--- src/rtl/alu_pkg.sv ---
// Shared types and field positions for the ALU issue stage and its skid buffer.
package alu_pkg;

  localparam int ALU_W    = 16;
  localparam int IMM_BITS = 4;

  localparam int OPC_HI = 15;
  localparam int OPC_LO = 12;
  localparam int RD_HI  = 11;
  localparam int RD_LO  = 8;
  localparam int RS1_HI = 7;
  localparam int RS1_LO = 4;
  localparam int RS2_HI = 3;
  localparam int RS2_LO = 0;

  typedef enum logic [3:0] {
    OP_ADD  = 4'h0,
    OP_SUB  = 4'h1,
    OP_CMP  = 4'h2,
    OP_ADDI = 4'h3,
    OP_NOP  = 4'hF
  } opcode_e;

  typedef enum logic [1:0] {
    ALU_ADD = 2'b00,
    ALU_SUB = 2'b01,
    ALU_CMP = 2'b10,
    ALU_RES = 2'b11
  } alu_ctrl_e;

  typedef struct packed {
    logic [ALU_W-1:0] a;
    logic [ALU_W-1:0] b;
    alu_ctrl_e        ctrl;
    logic [3:0]       rd;
    logic             rd_we;
    logic             flag_we;
  } issue_t;

  function automatic logic [ALU_W-1:0] zext_imm(input logic [IMM_BITS-1:0] imm);
    return {{(ALU_W-IMM_BITS){1'b0}}, imm};
  endfunction

endpackage

--- src/rtl/alu_issue_stage_skid_buf.sv ---
// Generic 2-entry valid/ready skid buffer: output register plus one skid entry.
// push_ready is registered and reflects only skid occupancy.
module skid_buf #(
  parameter type T = logic
) (
  input  logic clk,
  input  logic rst,
  input  logic push_valid,
  input  T     push_data,
  output logic push_ready,
  output logic pop_valid,
  input  logic pop_ready,
  output T     pop_data
);

  T     out_q, skid_q;
  logic out_v, skid_v, rdy_q;
  logic drain, skid_v_nxt;

  // Output register can take new data this edge if empty or being consumed.
  assign drain = !out_v || pop_ready;

  always_comb begin
    skid_v_nxt = skid_v;
    if (drain)
      skid_v_nxt = 1'b0;
    else if (push_valid && rdy_q)
      skid_v_nxt = 1'b1;
  end

  always_ff @(posedge clk or posedge rst) begin
    if (rst) begin
      out_q  <= '0;
      out_v  <= 1'b0;
      skid_q <= '0;
      skid_v <= 1'b0;
      rdy_q  <= 1'b0;
    end else begin
      rdy_q  <= !skid_v_nxt;
      skid_v <= skid_v_nxt;
      if (drain) begin
        if (skid_v) begin
          out_q <= skid_q;
          out_v <= 1'b1;
        end else if (push_valid && rdy_q) begin
          out_q <= push_data;
          out_v <= 1'b1;
        end else begin
          out_v <= 1'b0;
        end
      end else if (push_valid && rdy_q) begin
        skid_q <= push_data;
      end
    end
  end

  assign push_ready = rdy_q;
  assign pop_valid  = out_v;
  assign pop_data   = out_q;

endmodule

--- src/rtl/alu_issue_stage.sv ---
// Decode/issue stage ahead of the ALU: decodes, skid-buffers and presents operands.
// Optional macro ALU_ISSUE_PERF_EN adds saturating issued/illegal counters.
module alu_issue_stage
  import alu_pkg::*;
#(
  parameter int WIDTH = ALU_W,
  parameter int IMM_W = IMM_BITS
) (
  input  logic             clk,
  input  logic             rst,
  input  logic             in_valid,
  output logic             in_ready,
  input  logic [15:0]      instr,
  input  logic [WIDTH-1:0] rs1_data,
  input  logic [WIDTH-1:0] rs2_data,
  output logic             out_valid,
  input  logic             out_ready,
  output logic [WIDTH-1:0] alu_a,
  output logic [WIDTH-1:0] alu_b,
  output logic [1:0]       alu_ctrl,
  output logic [3:0]       rd,
  output logic             rd_we,
  output logic             flag_we,
  output logic             illegal
`ifdef ALU_ISSUE_PERF_EN
  ,
  output logic [15:0]      issued_cnt,
  output logic [15:0]      illegal_cnt
`endif
);

  issue_t dec, head;
  logic   legal, bad, accept, issue;

  always_comb begin
    dec       = '0;
    legal     = 1'b0;
    bad       = 1'b0;
    dec.a     = rs1_data;
    dec.rd    = instr[RD_HI:RD_LO];
    case (opcode_e'(instr[OPC_HI:OPC_LO]))
      OP_ADD: begin
        legal     = 1'b1;
        dec.ctrl  = ALU_ADD;
        dec.b     = rs2_data;
        dec.rd_we = 1'b1;
      end
      OP_SUB: begin
        legal     = 1'b1;
        dec.ctrl  = ALU_SUB;
        dec.b     = rs2_data;
        dec.rd_we = 1'b1;
      end
      OP_CMP: begin
        legal       = 1'b1;
        dec.ctrl    = ALU_CMP;
        dec.b       = rs2_data;
        dec.flag_we = 1'b1;
      end
      OP_ADDI: begin
        legal     = 1'b1;
        dec.ctrl  = ALU_ADD;
        dec.b     = {{(WIDTH-IMM_W){1'b0}}, instr[IMM_W-1:0]};
        dec.rd_we = 1'b1;
      end
      OP_NOP: ;
      default: bad = 1'b1;
    endcase
  end

  // NOP and illegal opcodes complete the handshake but never enter the buffer.
  assign accept = in_valid && in_ready;
  assign issue  = out_valid && out_ready;

  skid_buf #(.T(issue_t)) u_skid (
    .clk        (clk),
    .rst        (rst),
    .push_valid (accept && legal),
    .push_data  (dec),
    .push_ready (in_ready),
    .pop_valid  (out_valid),
    .pop_ready  (out_ready),
    .pop_data   (head)
  );

  assign alu_a    = head.a;
  assign alu_b    = head.b;
  assign alu_ctrl = head.ctrl;
  assign rd       = head.rd;
  assign rd_we    = head.rd_we;
  assign flag_we  = head.flag_we;

  always_ff @(posedge clk or posedge rst) begin
    if (rst) illegal <= 1'b0;
    else     illegal <= accept && bad;
  end

`ifdef ALU_ISSUE_PERF_EN
  always_ff @(posedge clk or posedge rst) begin
    if (rst) begin
      issued_cnt  <= '0;
      illegal_cnt <= '0;
    end else begin
      if (issue && issued_cnt != 16'hFFFF)
        issued_cnt <= issued_cnt + 16'd1;
      if (accept && bad && illegal_cnt != 16'hFFFF)
        illegal_cnt <= illegal_cnt + 16'd1;
    end
  end
`endif

endmodule
--- config.mk ---
export PLATFORM = asap7
export DESIGN_NAME = alu_issue_stage
export DESIGN_NICKNAME = d
export VERILOG_FILES = /design/src/rtl/alu_pkg.sv /design/src/rtl/alu_issue_stage_skid_buf.sv /design/src/rtl/alu_issue_stage.sv
export SDC_FILE = /design/constraint.sdc
export NUM_CORES = 1
export LEC_CHECK = 0
export BUFFER_PORTS_ARGS = -buffer_cell BUFx2_ASAP7_75t_R
export CAP_MARGIN = 20
export CORE_ASPECT_RATIO = 0.5
export CORE_MARGIN = 2
export CORE_UTILIZATION = 35
export CORNER = BC
export DETAILED_ROUTE_END_ITERATION = 12
export SYNTH_ARGS = -nofsm -noshare
export SYNTH_HDL_FRONTEND = slang
export SYNTH_HIERARCHICAL = 1
export SYNTH_MINIMUM_KEEP_SIZE = 0
export SYNTH_SLANG_ARGS = --single-unit
--- constraint.sdc ---
# times in ps, capacitances in fF
create_clock -name clk -period 170 [get_ports clk]
set_input_delay 8.5 -clock clk [delete_from_list [all_inputs] [get_ports clk]]
set_output_delay 8.5 -clock clk [all_outputs]
set_load 5 [all_outputs]
==> flow_metrics.py, run 1 <==
metrics = {
    "clock_tree": {
        "clock_latency_ps": 50,
        "cts_num_sinks": 84,
        "path_clk_slew_ps": 20,
        "cts_root_buf": "BUFx4",
        "h-tree-depth": 3,
        "numCtsBuffers": 9,
        "cts_tree": "built",
        "cts_buffer_depth": 2,
    },
    "job": {
        "cap_viol_max_count": 0,
    },
    "global_routing": {
        "gr-total-overflow": 0,
        "grt_pass1_wl_um": 2440,
        "track_usage_pct": 5.95,
        "grt_max_degree": 29,
        "grt_pass1_vias": 4916,
    },
    "critical_path": {
        "start_kind": "flop",
        "rr_worst_depth": 7,
        "crit_type": "flop to flop",
        "arrival_ps": 227,
        "r2r_slack_ps": -20,
        "crit_required_ps": 207,
        "timing.rr.start": "u_skid/push_ready",
        "end_kind": "flop",
        "worstPathMaxFanout": 15,
        "timing.rr.end": "u_skid/skid_q[21]",
    },
    "drt": {
        "via_per_inst": 6.20,
        "drc": 0,
        "routed-wl-m4_um": 113,
        "vias": 5042,
        "totalWireLength_um": 1510,
        "dr_wl_m3_um": 711,
        "wl_per_cell_um": 1.86,
        "antenna_left": 0,
        "drtIter0Drc": 106,
        "firstDrtPassIters": 3,
        "routedLengthm2_um": 599,
    },
    "placement": {
        "hpwl_um": 1030,
        "gp_congestion": 0.526,
        "io_buffers": 90,
        "pre_cts_slack_ps": -21.2,
        "dp.cells": 685,
        "dpl-instance-area_um2": 76.6,
    },
    "cells_and_area": {
        "layout.nets": 790,
        "instances_no_fill": 813,
        "fillCellCount": 1013,
        "syn_to_final_growth_pct": 35.0,
        "final_cell_mix": "BUFx2, DFFASRHQNx1, TIEHIx1",
        "fin_area_um2": 87.5,
        "drive_gt1_share_pct": 48.3,
        "antenna_cells": 0,
        "mostFrequentLayoutCell": "BUFx2",
    },
    "power_and_ir_drop": {
        "swShare_pct": 35.2,
        "power_frac_seq_pct": 46.3,
        "finalPower_mw": 2.27,
        "p_int_mw": 1.47,
        "p_clk_share_pct": 20.9,
        "p_comb_share_pct": 32.7,
        "switchingPower_uw": 798,
        "p_leak_nw": 47.7,
        "powerDensity_mw_per_mm2": 25900,
        "max-vdd-ir-drop_mv": 6.70,
    },
    "synthesis": {
        "yosys.area.top_type": "DFFASRHQNx1",
        "syn_inst": 450,
        "synth_area_leaders": "DFFASRHQNx1, OAI21x1, OA21x2",
        "synth_cell_types": 22,
        "synth_area_um2": 64.9,
        "ys.warnings.count": 33,
        "syn_area_per_cell_um2": 0.144,
        "synth_top_area_share_pct": 49.1,
        "ys_seq_elements": 84,
        "seq_area_frac_synth_pct": 49.1,
    },
    "die": {
        "die_y_um": 13.6,
        "dieArea_um2": 317,
        "pin_count": 95,
        "rows": 35,
        "chipWidth_um": 23.3,
        "core_area_um2": 181,
        "start_util_pct": 35.8,
    },
    "outcome": {
        "violations": "setup timing",
        "status": "complete, but fails checks",
    },
    "sta": {
        "skew_ps": 4.23,
        "setup_violations": 81,
        "maxSlewViolCount": 0,
        "final.min_clock_period_ps": 190,
        "rsz0062_at_grt": "yes",
        "setup_tns_ps": -1274,
        "layout_setup_ws_ps": -20.1,
        "tightestPinTransition_ps": 84.5,
        "fmax_mhz": 5260,
        "fin_crit_sh_pct": 112,
        "max-slew-margin-rel_pct": 73.6,
        "hold_viol_final": 0,
    },
    "hold_path": {
        "min_path_type": "input port to async pin",
    },
}
-- synth_stat cells (all sizes together) --
cell type / number
AND2: 44
NOR2: 43
AND4: 2
TIEHI: 2
OR3: 1
OA21: 42
BUF: 34
OR4: 41
AO21: 4
NAND2: 41
AND3: 19
INV: 52
OAI21: 41
DFFASRHQN: 84
-- state kept, by name, indices dropped and copies added, names as in the netlist --
signal,flops
illegal,1
u_skid/pop_valid,1
u_skid/skid_q,40
u_skid/pop_data,40
u_skid/skid_v,1
u_skid/push_ready,1
-- logic make-up (layout without fill, tap and decap cells) --
kind of cell    count (synthesis)  after routing  synth area share [%]
compound gates                 87             87                  14.5
buf+inv                        86            296                  9.17
flops                          84             84                  49.1
other cells                     2             84                 0.135
simple gates                  191            192                  27.1
-- stage by stage --
step / util, % / hold slack, ps
floorplan: - / -5.60
global placement: 42.3 / 8.50
detailed placement: 42.3 / 8.77
CTS: 48.0 / 1.33
global route: 48.3 / 1.96
finish: 48.3 / 3.17
-- critical path, cell delays in order, from the launching register on --
cell and delay, ps:
DFFASRHQNx1 48, INVx2 9, AND3x1 20, INVx2 7
OR4x2 41, BUFx6f 24, NAND2x1 10, OA21x2 16
-- metal layers --
metal  part of all wire [%]  vias up  track usage [%]
M4                      7.5       78             1.89
M2                       40     2764             13.3
M7                        0        -                0
M3                       47      247             11.8
M6                        0        0                0
M5                      5.9        0             1.94
M1                        -     1953                -
-- what timing repair did --
| action | in CTS | in global routing |
|---|---|---|
| setup buffers | 3 | 0 |
| pin swaps | 3 | 1 |
| hold buffers | 101 | 0 |
| hold endpoints to repair | 96 | 0 |
| gates cloned | 7 | 1 |
| setup endpoints to repair | 80 | 82 |
| resized for setup | 18 | 8 |
-- worst max path at each step --
| stage | cells past startpoint | to | slack (ps) | from |
|---|---|---|---|---|
| floorplan | 8 | u_skid/skid_q[0] | -23 | u_skid/push_ready |
| global placement | 7 | u_skid/skid_q[25] | -18 | u_skid/push_ready |
| detailed placement | 7 | u_skid/skid_q[21] | -21 | u_skid/push_ready |
| CTS | 7 | u_skid/skid_q[21] | -17 | u_skid/push_ready |
| global route | 8 | u_skid/pop_data[19] | -26 | u_skid/push_ready |
| finish | 7 | u_skid/skid_q[21] | -20 | u_skid/push_ready |
-- power groups by stage --
stage | clock network (mW) | logic (mW) | registers, mW
5_1_grt | 0.503 | 0.781 | 1.06
6_report | 0.475 | 0.742 | 1.05
4_1_cts | 0.481 | 0.741 | 1.04
2_1_floorplan | 0 | 0.525 | 1.05
3_5_place_dp | 0 | 0.681 | 1.06
3_3_place_gp | 0 | 0.675 | 1.06
-- area by class of cell --
cell class | instances | area, um^2 | share of cell area (%)
repair buffers | 228 | 18.2 | 20.8
inverters | 52 | 2.33 | 2.67
tie cells | 84 | 3.67 | 4.20
multi-input cells | 279 | 27.7 | 31.7
clock buffers | 11 | 1.27 | 1.45
well taps | 70 | 2.04 | 2.33
flip-flops and latches | 84 | 31.8 | 36.4
clock inverters | 5 | 0.423 | 0.483
(Power assumes the default switching activity.)
==> run 2, diff against run 1 <==
--- a/config.mk
+++ b/config.mk
@@ -9,9 +9,10 @@
 export CAP_MARGIN = 20
 export CORE_ASPECT_RATIO = 0.5
 export CORE_MARGIN = 2
-export CORE_UTILIZATION = 35
+export CORE_UTILIZATION = 43
 export CORNER = BC
 export DETAILED_ROUTE_END_ITERATION = 12
+export PLACE_DENSITY = 0.68
 export SYNTH_ARGS = -nofsm -noshare
 export SYNTH_HDL_FRONTEND = slang
 export SYNTH_HIERARCHICAL = 1
==> flow_metrics.py, run 2 (synthesis results as in run 1) <==
metrics = {
    "outcome": {
        "status": "complete, but fails checks",
        "violations": "setup timing",
    },
    "power_and_ir_drop": {
        "power_frac_seq_pct": 45.0,
        "powerDensity_mw_per_mm2": 26100,
        "finalPower_mw": 2.33,
        "p_leak_nw": 51.5,
        "max-vdd-ir-drop_mv": 6.30,
        "p_clk_share_pct": 22.5,
        "switchingPower_uw": 770,
        "p_int_mw": 1.56,
        "p_comb_share_pct": 32.5,
        "swShare_pct": 33.0,
    },
    "sta": {
        "fmax_mhz": 5020,
        "maxSlewViolCount": 0,
        "final.min_clock_period_ps": 199,
        "setup_tns_ps": -1818,
        "tightestPinTransition_ps": 84.2,
        "max-slew-margin-rel_pct": 73.7,
        "layout_setup_ws_ps": -29.1,
        "setup_violations": 82,
        "fin_crit_sh_pct": 117,
        "skew_ps": 2.66,
        "rsz0062_at_grt": "yes",
        "hold_viol_final": 0,
    },
    "hold_path": {
        "min_path_type": "input port to flop",
    },
    "clock_tree": {
        "cts_num_sinks": 84,
        "cts_buffer_depth": 2,
        "cts_tree": "built",
        "path_clk_slew_ps": 18,
        "clock_latency_ps": 47,
        "h-tree-depth": 3,
        "numCtsBuffers": 9,
        "cts_root_buf": "BUFx4",
    },
    "critical_path": {
        "arrival_ps": 234,
        "crit_type": "flop to flop",
        "worstPathMaxFanout": 6,
        "start_kind": "flop",
        "end_kind": "flop",
        "crit_required_ps": 204,
    },
    "drt": {
        "wl_per_cell_um": 1.91,
        "drc": 0,
        "firstDrtPassIters": 3,
        "routed-wl-m4_um": 122,
        "routedLengthm2_um": 605,
        "vias": 5156,
        "antenna_left": 0,
        "via_per_inst": 6.39,
        "drtIter0Drc": 119,
        "totalWireLength_um": 1550,
        "dr_wl_m3_um": 742,
    },
    "die": {
        "rows": 31,
        "dieArea_um2": 271,
        "chipWidth_um": 21.4,
        "pin_count": 95,
        "core_area_um2": 145,
        "start_util_pct": 44.8,
        "die_y_um": 12.7,
    },
    "global_routing": {
        "grt_pass1_wl_um": 2370,
        "gr-total-overflow": 0,
        "grt_max_degree": 39,
        "track_usage_pct": 6.60,
        "grt_pass1_vias": 4749,
    },
    "placement": {
        "hpwl_um": 958,
        "io_buffers": 90,
        "gp_congestion": 0.544,
    },
    "cells_and_area": {
        "mostFrequentLayoutCell": "BUFx2",
        "drive_gt1_share_pct": 48.1,
        "antenna_cells": 0,
        "final_cell_mix": "BUFx2, DFFASRHQNx1, TIEHIx1",
        "syn_to_final_growth_pct": 37.6,
        "layout.nets": 794,
        "fin_util_pct": 61.7,
    },
    "job": {
        "cap_viol_max_count": 0,
    },
}
==> run 2: cell count changes in the layout (fill, tap and decap cells not counted) <==
cell / change
BUFx4f: -1
OR4x2: -1
NAND2x1: +3
INVx4: -2
NAND2x2: -3
BUFx12f: +7
INVx5: -1
BUFx2: -7
BUFx4: +3
BUFx3: -1
INVx3: -2
BUFx8: -1
BUFx12: +3
BUFx6f: +5
==> run 2: area by class of cell <==
type	instances	area [um^2]
Clock buffer	14	1.87
Fill cell	760	55.4
Inverter	52	2.33
Multi-Input combinational cell	278	27.5
Sequential cell	84	31.8
Tap cell	62	1.81
Tie cell	84	3.67
Timing Repair Buffer	233	20.3
==> run 2: worst max-delay path, stage by stage (launching register included) <==
cell         delay (ps)
DFFASRHQNx1          47
INVx2                10
AND3x1               21
INVx2                 6
OR4x2                36
BUFx6f               19
BUFx6f               17
NAND2x1               9
OA21x2               17
==> run 2: power by group through the flow <==
stage               Sequential [mW]  Combinational, mW  Clock [mW]
floorplan                      1.05              0.525           0
global placement               1.06              0.671           0
detailed placement             1.06              0.679           0
CTS                            1.04              0.745       0.528
global route                   1.06              0.796       0.546
finish                         1.05              0.758       0.523
==> run 2: per-stage QoR <==
stage          setup WS [ps]  hold slack [ps]  std cells  instance area (um^2)
2_1_floorplan          -22.9            -5.60        532                  68.8
5_1_grt                -31.9            0.713        807                  89.3
3_5_place_dp           -17.9             8.85        672                  76.1
3_3_place_gp           -15.3             8.61        672                  76.1
6_report               -29.1             1.76        807                  89.3
4_1_cts                -18.0            0.236        792                  86.7
==> run 2: timing repair <==
action / 4_1_cts / 5_1_grt
setup buffers: 8 / 8
hold buffers: 95 / 2
resized for setup: 24 / 22
pin swaps: 6 / 8
setup endpoints to repair: 80 / 81
gates cloned: 6 / 6
hold endpoints to repair: 90 / 2
==> run 2: worst paths after layout <==
check	from	to	slack, ps	depth (start not counted)
max in group asynchronous	rst	u_skid/skid_q[36]	91	6
min	rs2_data[0]	u_skid/skid_q[8]	2	4
min in group asynchronous	rst	illegal	6	6
min reg2reg	u_skid/pop_data[33]	u_skid/pop_data[33]	38	1
max	u_skid/push_ready	u_skid/skid_q[33]	-29	8
max reg2reg	u_skid/push_ready	u_skid/skid_q[33]	-29	8
==> run 2: per-layer routing <==
layer | share of wire (%) | vias to the layer above | global-route usage, %
M7 | 0 | - | 0
M6 | 0 | 0 | 0
M5 | 4.8 | 0 | 2.30
M4 | 7.9 | 82 | 2.18
M3 | 48 | 299 | 13.3
M2 | 39 | 2819 | 14.3
M1 | - | 1956 | -
==> run 3, diff against run 2 <==
--- a/config.mk
+++ b/config.mk
@@ -12,7 +12,7 @@
 export CORE_UTILIZATION = 43
 export CORNER = BC
 export DETAILED_ROUTE_END_ITERATION = 12
-export PLACE_DENSITY = 0.68
+export PLACE_DENSITY = 0.66
 export SYNTH_ARGS = -nofsm -noshare
 export SYNTH_HDL_FRONTEND = slang
 export SYNTH_HIERARCHICAL = 1
==> flow_metrics.py, run 3 (synthesis results as in run 1) <==
metrics = {
    "outcome": {
        "status": "complete, but fails checks",
        "violations": "setup timing",
    },
    "power_and_ir_drop": {
        "p_clk_share_pct": 22.4,
        "p_comb_share_pct": 32.3,
        "swShare_pct": 34.2,
        "powerDensity_mw_per_mm2": 26200,
        "switchingPower_uw": 790,
        "power_frac_seq_pct": 45.3,
        "max-vdd-ir-drop_mv": 6.41,
        "finalPower_mw": 2.31,
        "p_leak_nw": 50.0,
        "p_int_mw": 1.52,
    },
    "global_routing": {
        "track_usage_pct": 6.73,
        "grt_pass1_wl_um": 2410,
        "grt_max_degree": 30,
        "gr-total-overflow": 0,
        "grt_pass1_vias": 4904,
    },
    "critical_path": {
        "worstPathMaxFanout": 11,
        "rr_worst_depth": 8,
        "arrival_ps": 226,
        "crit_type": "flop to flop",
        "timing.rr.end": "u_skid/skid_q[10]",
        "r2r_slack_ps": -21,
        "timing.rr.start": "u_skid/push_ready",
        "crit_required_ps": 205,
        "end_kind": "flop",
        "start_kind": "flop",
    },
    "clock_tree": {
        "cts_root_buf": "BUFx4",
        "h-tree-depth": 3,
        "cts_buffer_depth": 2,
        "cts_tree": "built",
        "numCtsBuffers": 9,
        "clock_latency_ps": 48,
        "path_clk_slew_ps": 19,
        "cts_num_sinks": 84,
    },
    "cells_and_area": {
        "layout.nets": 790,
        "fin_area_um2": 88.2,
        "final_cell_mix": "BUFx2, DFFASRHQNx1, TIEHIx1",
        "drive_gt1_share_pct": 48.0,
        "mostFrequentLayoutCell": "BUFx2",
        "syn_to_final_growth_pct": 36.0,
        "antenna_cells": 0,
    },
    "drt": {
        "via_per_inst": 6.21,
        "routed-wl-m4_um": 135,
        "routedLengthm2_um": 535,
        "totalWireLength_um": 1470,
        "vias": 5002,
        "drc": 0,
        "wl_per_cell_um": 1.83,
        "antenna_left": 0,
        "top_layer": "M5",
        "firstDrtPassIters": 4,
        "dr_wl_m3_um": 724,
        "drtIter0Drc": 127,
    },
    "sta": {
        "max-slew-margin-rel_pct": 76.9,
        "skew_ps": 2.78,
        "setup_violations": 81,
        "hold_viol_final": 0,
        "fmax_mhz": 5240,
        "rsz0062_at_grt": "yes",
        "fin_crit_sh_pct": 112,
        "tightestPinTransition_ps": 73.9,
        "whs_ps": 1.83,
        "layout_setup_ws_ps": -20.9,
        "final.min_clock_period_ps": 191,
        "setup_tns_ps": -1415,
        "maxSlewViolCount": 0,
    },
    "die": {
        "pin_count": 95,
        "die_y_um": 12.7,
        "core_area_um2": 145,
        "dieArea_um2": 271,
        "start_util_pct": 44.8,
        "chipWidth_um": 21.4,
        "rows": 31,
    },
    "hold_path": {
        "worstHoldStart": "rs2_data[3]",
        "min_path_type": "input port to flop",
        "worstHoldEndpoint": "u_skid/skid_q[11]",
        "worstHoldPathCells": 4,
    },
    "placement": {
        "dpl-instance-area_um2": 76.3,
        "gp_congestion": 0.533,
        "pre_cts_slack_ps": -17.8,
        "hpwl_um": 1000,
        "io_buffers": 90,
    },
    "job": {
        "cap_viol_max_count": 0,
    },
}
run 3: cell types whose count changed in the layout (fill, tap and decap cells not counted), sizes merged:
cell	delta
BUF	-6
INV	+4
run 3: worst max path at each step:
| stage | start | cells after the start | endpoint | slack [ps] |
|---|---|---|---|---|
| final | u_skid/push_ready | 8 | u_skid/skid_q[10] | -21 |
| after global routing | u_skid/push_ready | 8 | u_skid/skid_q[15] | -26 |
| after CTS | u_skid/push_ready | 8 | u_skid/skid_q[10] | -19 |
| after detailed placement | u_skid/push_ready | 7 | u_skid/skid_q[12] | -18 |
| after global placement | u_skid/push_ready | 7 | u_skid/skid_q[39] | -16 |
| after floorplan | u_skid/push_ready | 8 | u_skid/skid_q[0] | -23 |
run 3: stage by stage:
| step | util (%) | instances |
|---|---|---|
| 2_1_floorplan | - | 532 |
| 6_report | 61.0 | 805 |
| 3_5_place_dp | 52.7 | 677 |
| 5_1_grt | 61.0 | 805 |
| 4_1_cts | 60.4 | 804 |
| 3_3_place_gp | 52.7 | 677 |
run 3: per-layer routing:
layer	GRT usage, %	up-vias
M3	13.9	278
M1	-	1950
M5	2.40	0
M7	0	-
M6	0	0
M4	2.10	80
M2	14.3	2694
run 3: area by class of cell:
class | instances | area (um^2)
Clock buffer | 12 | 1.56
Tap cell | 62 | 1.81
Timing Repair Buffer | 229 | 19.1
Multi-Input combinational cell | 278 | 27.5
Fill cell | 802 | 56.4
Inverter | 52 | 2.33
Clock inverter | 4 | 0.350
Tie cell | 84 | 3.67
Sequential cell | 84 | 31.8
run 3: power groups by stage:
stage | registers, mW | clock network, mW | logic, mW
6_report | 1.05 | 0.517 | 0.745
5_1_grt | 1.06 | 0.544 | 0.782
4_1_cts | 1.04 | 0.525 | 0.741
2_1_floorplan | 1.05 | 0 | 0.525
3_3_place_gp | 1.06 | 0 | 0.670
3_5_place_dp | 1.06 | 0 | 0.679
run 3: what timing repair did:
action	in CTS	in global routing
resized for setup	28	12
pin swaps	3	2
setup endpoints to repair	80	82
hold buffers	97	0
endpoints found under the hold margin	90	0
setup buffers	9	1
gates cloned	5	0
run 3: worst max-delay path: stages, from the launching register on:
cell and delay, ps:
DFFASRHQNx1 47, INVx2 9, AND3x1 20, INVx2 6
OR4x2 33, BUFx6f 18, BUFx6f 17, NAND2x1 9
OA21x2 17
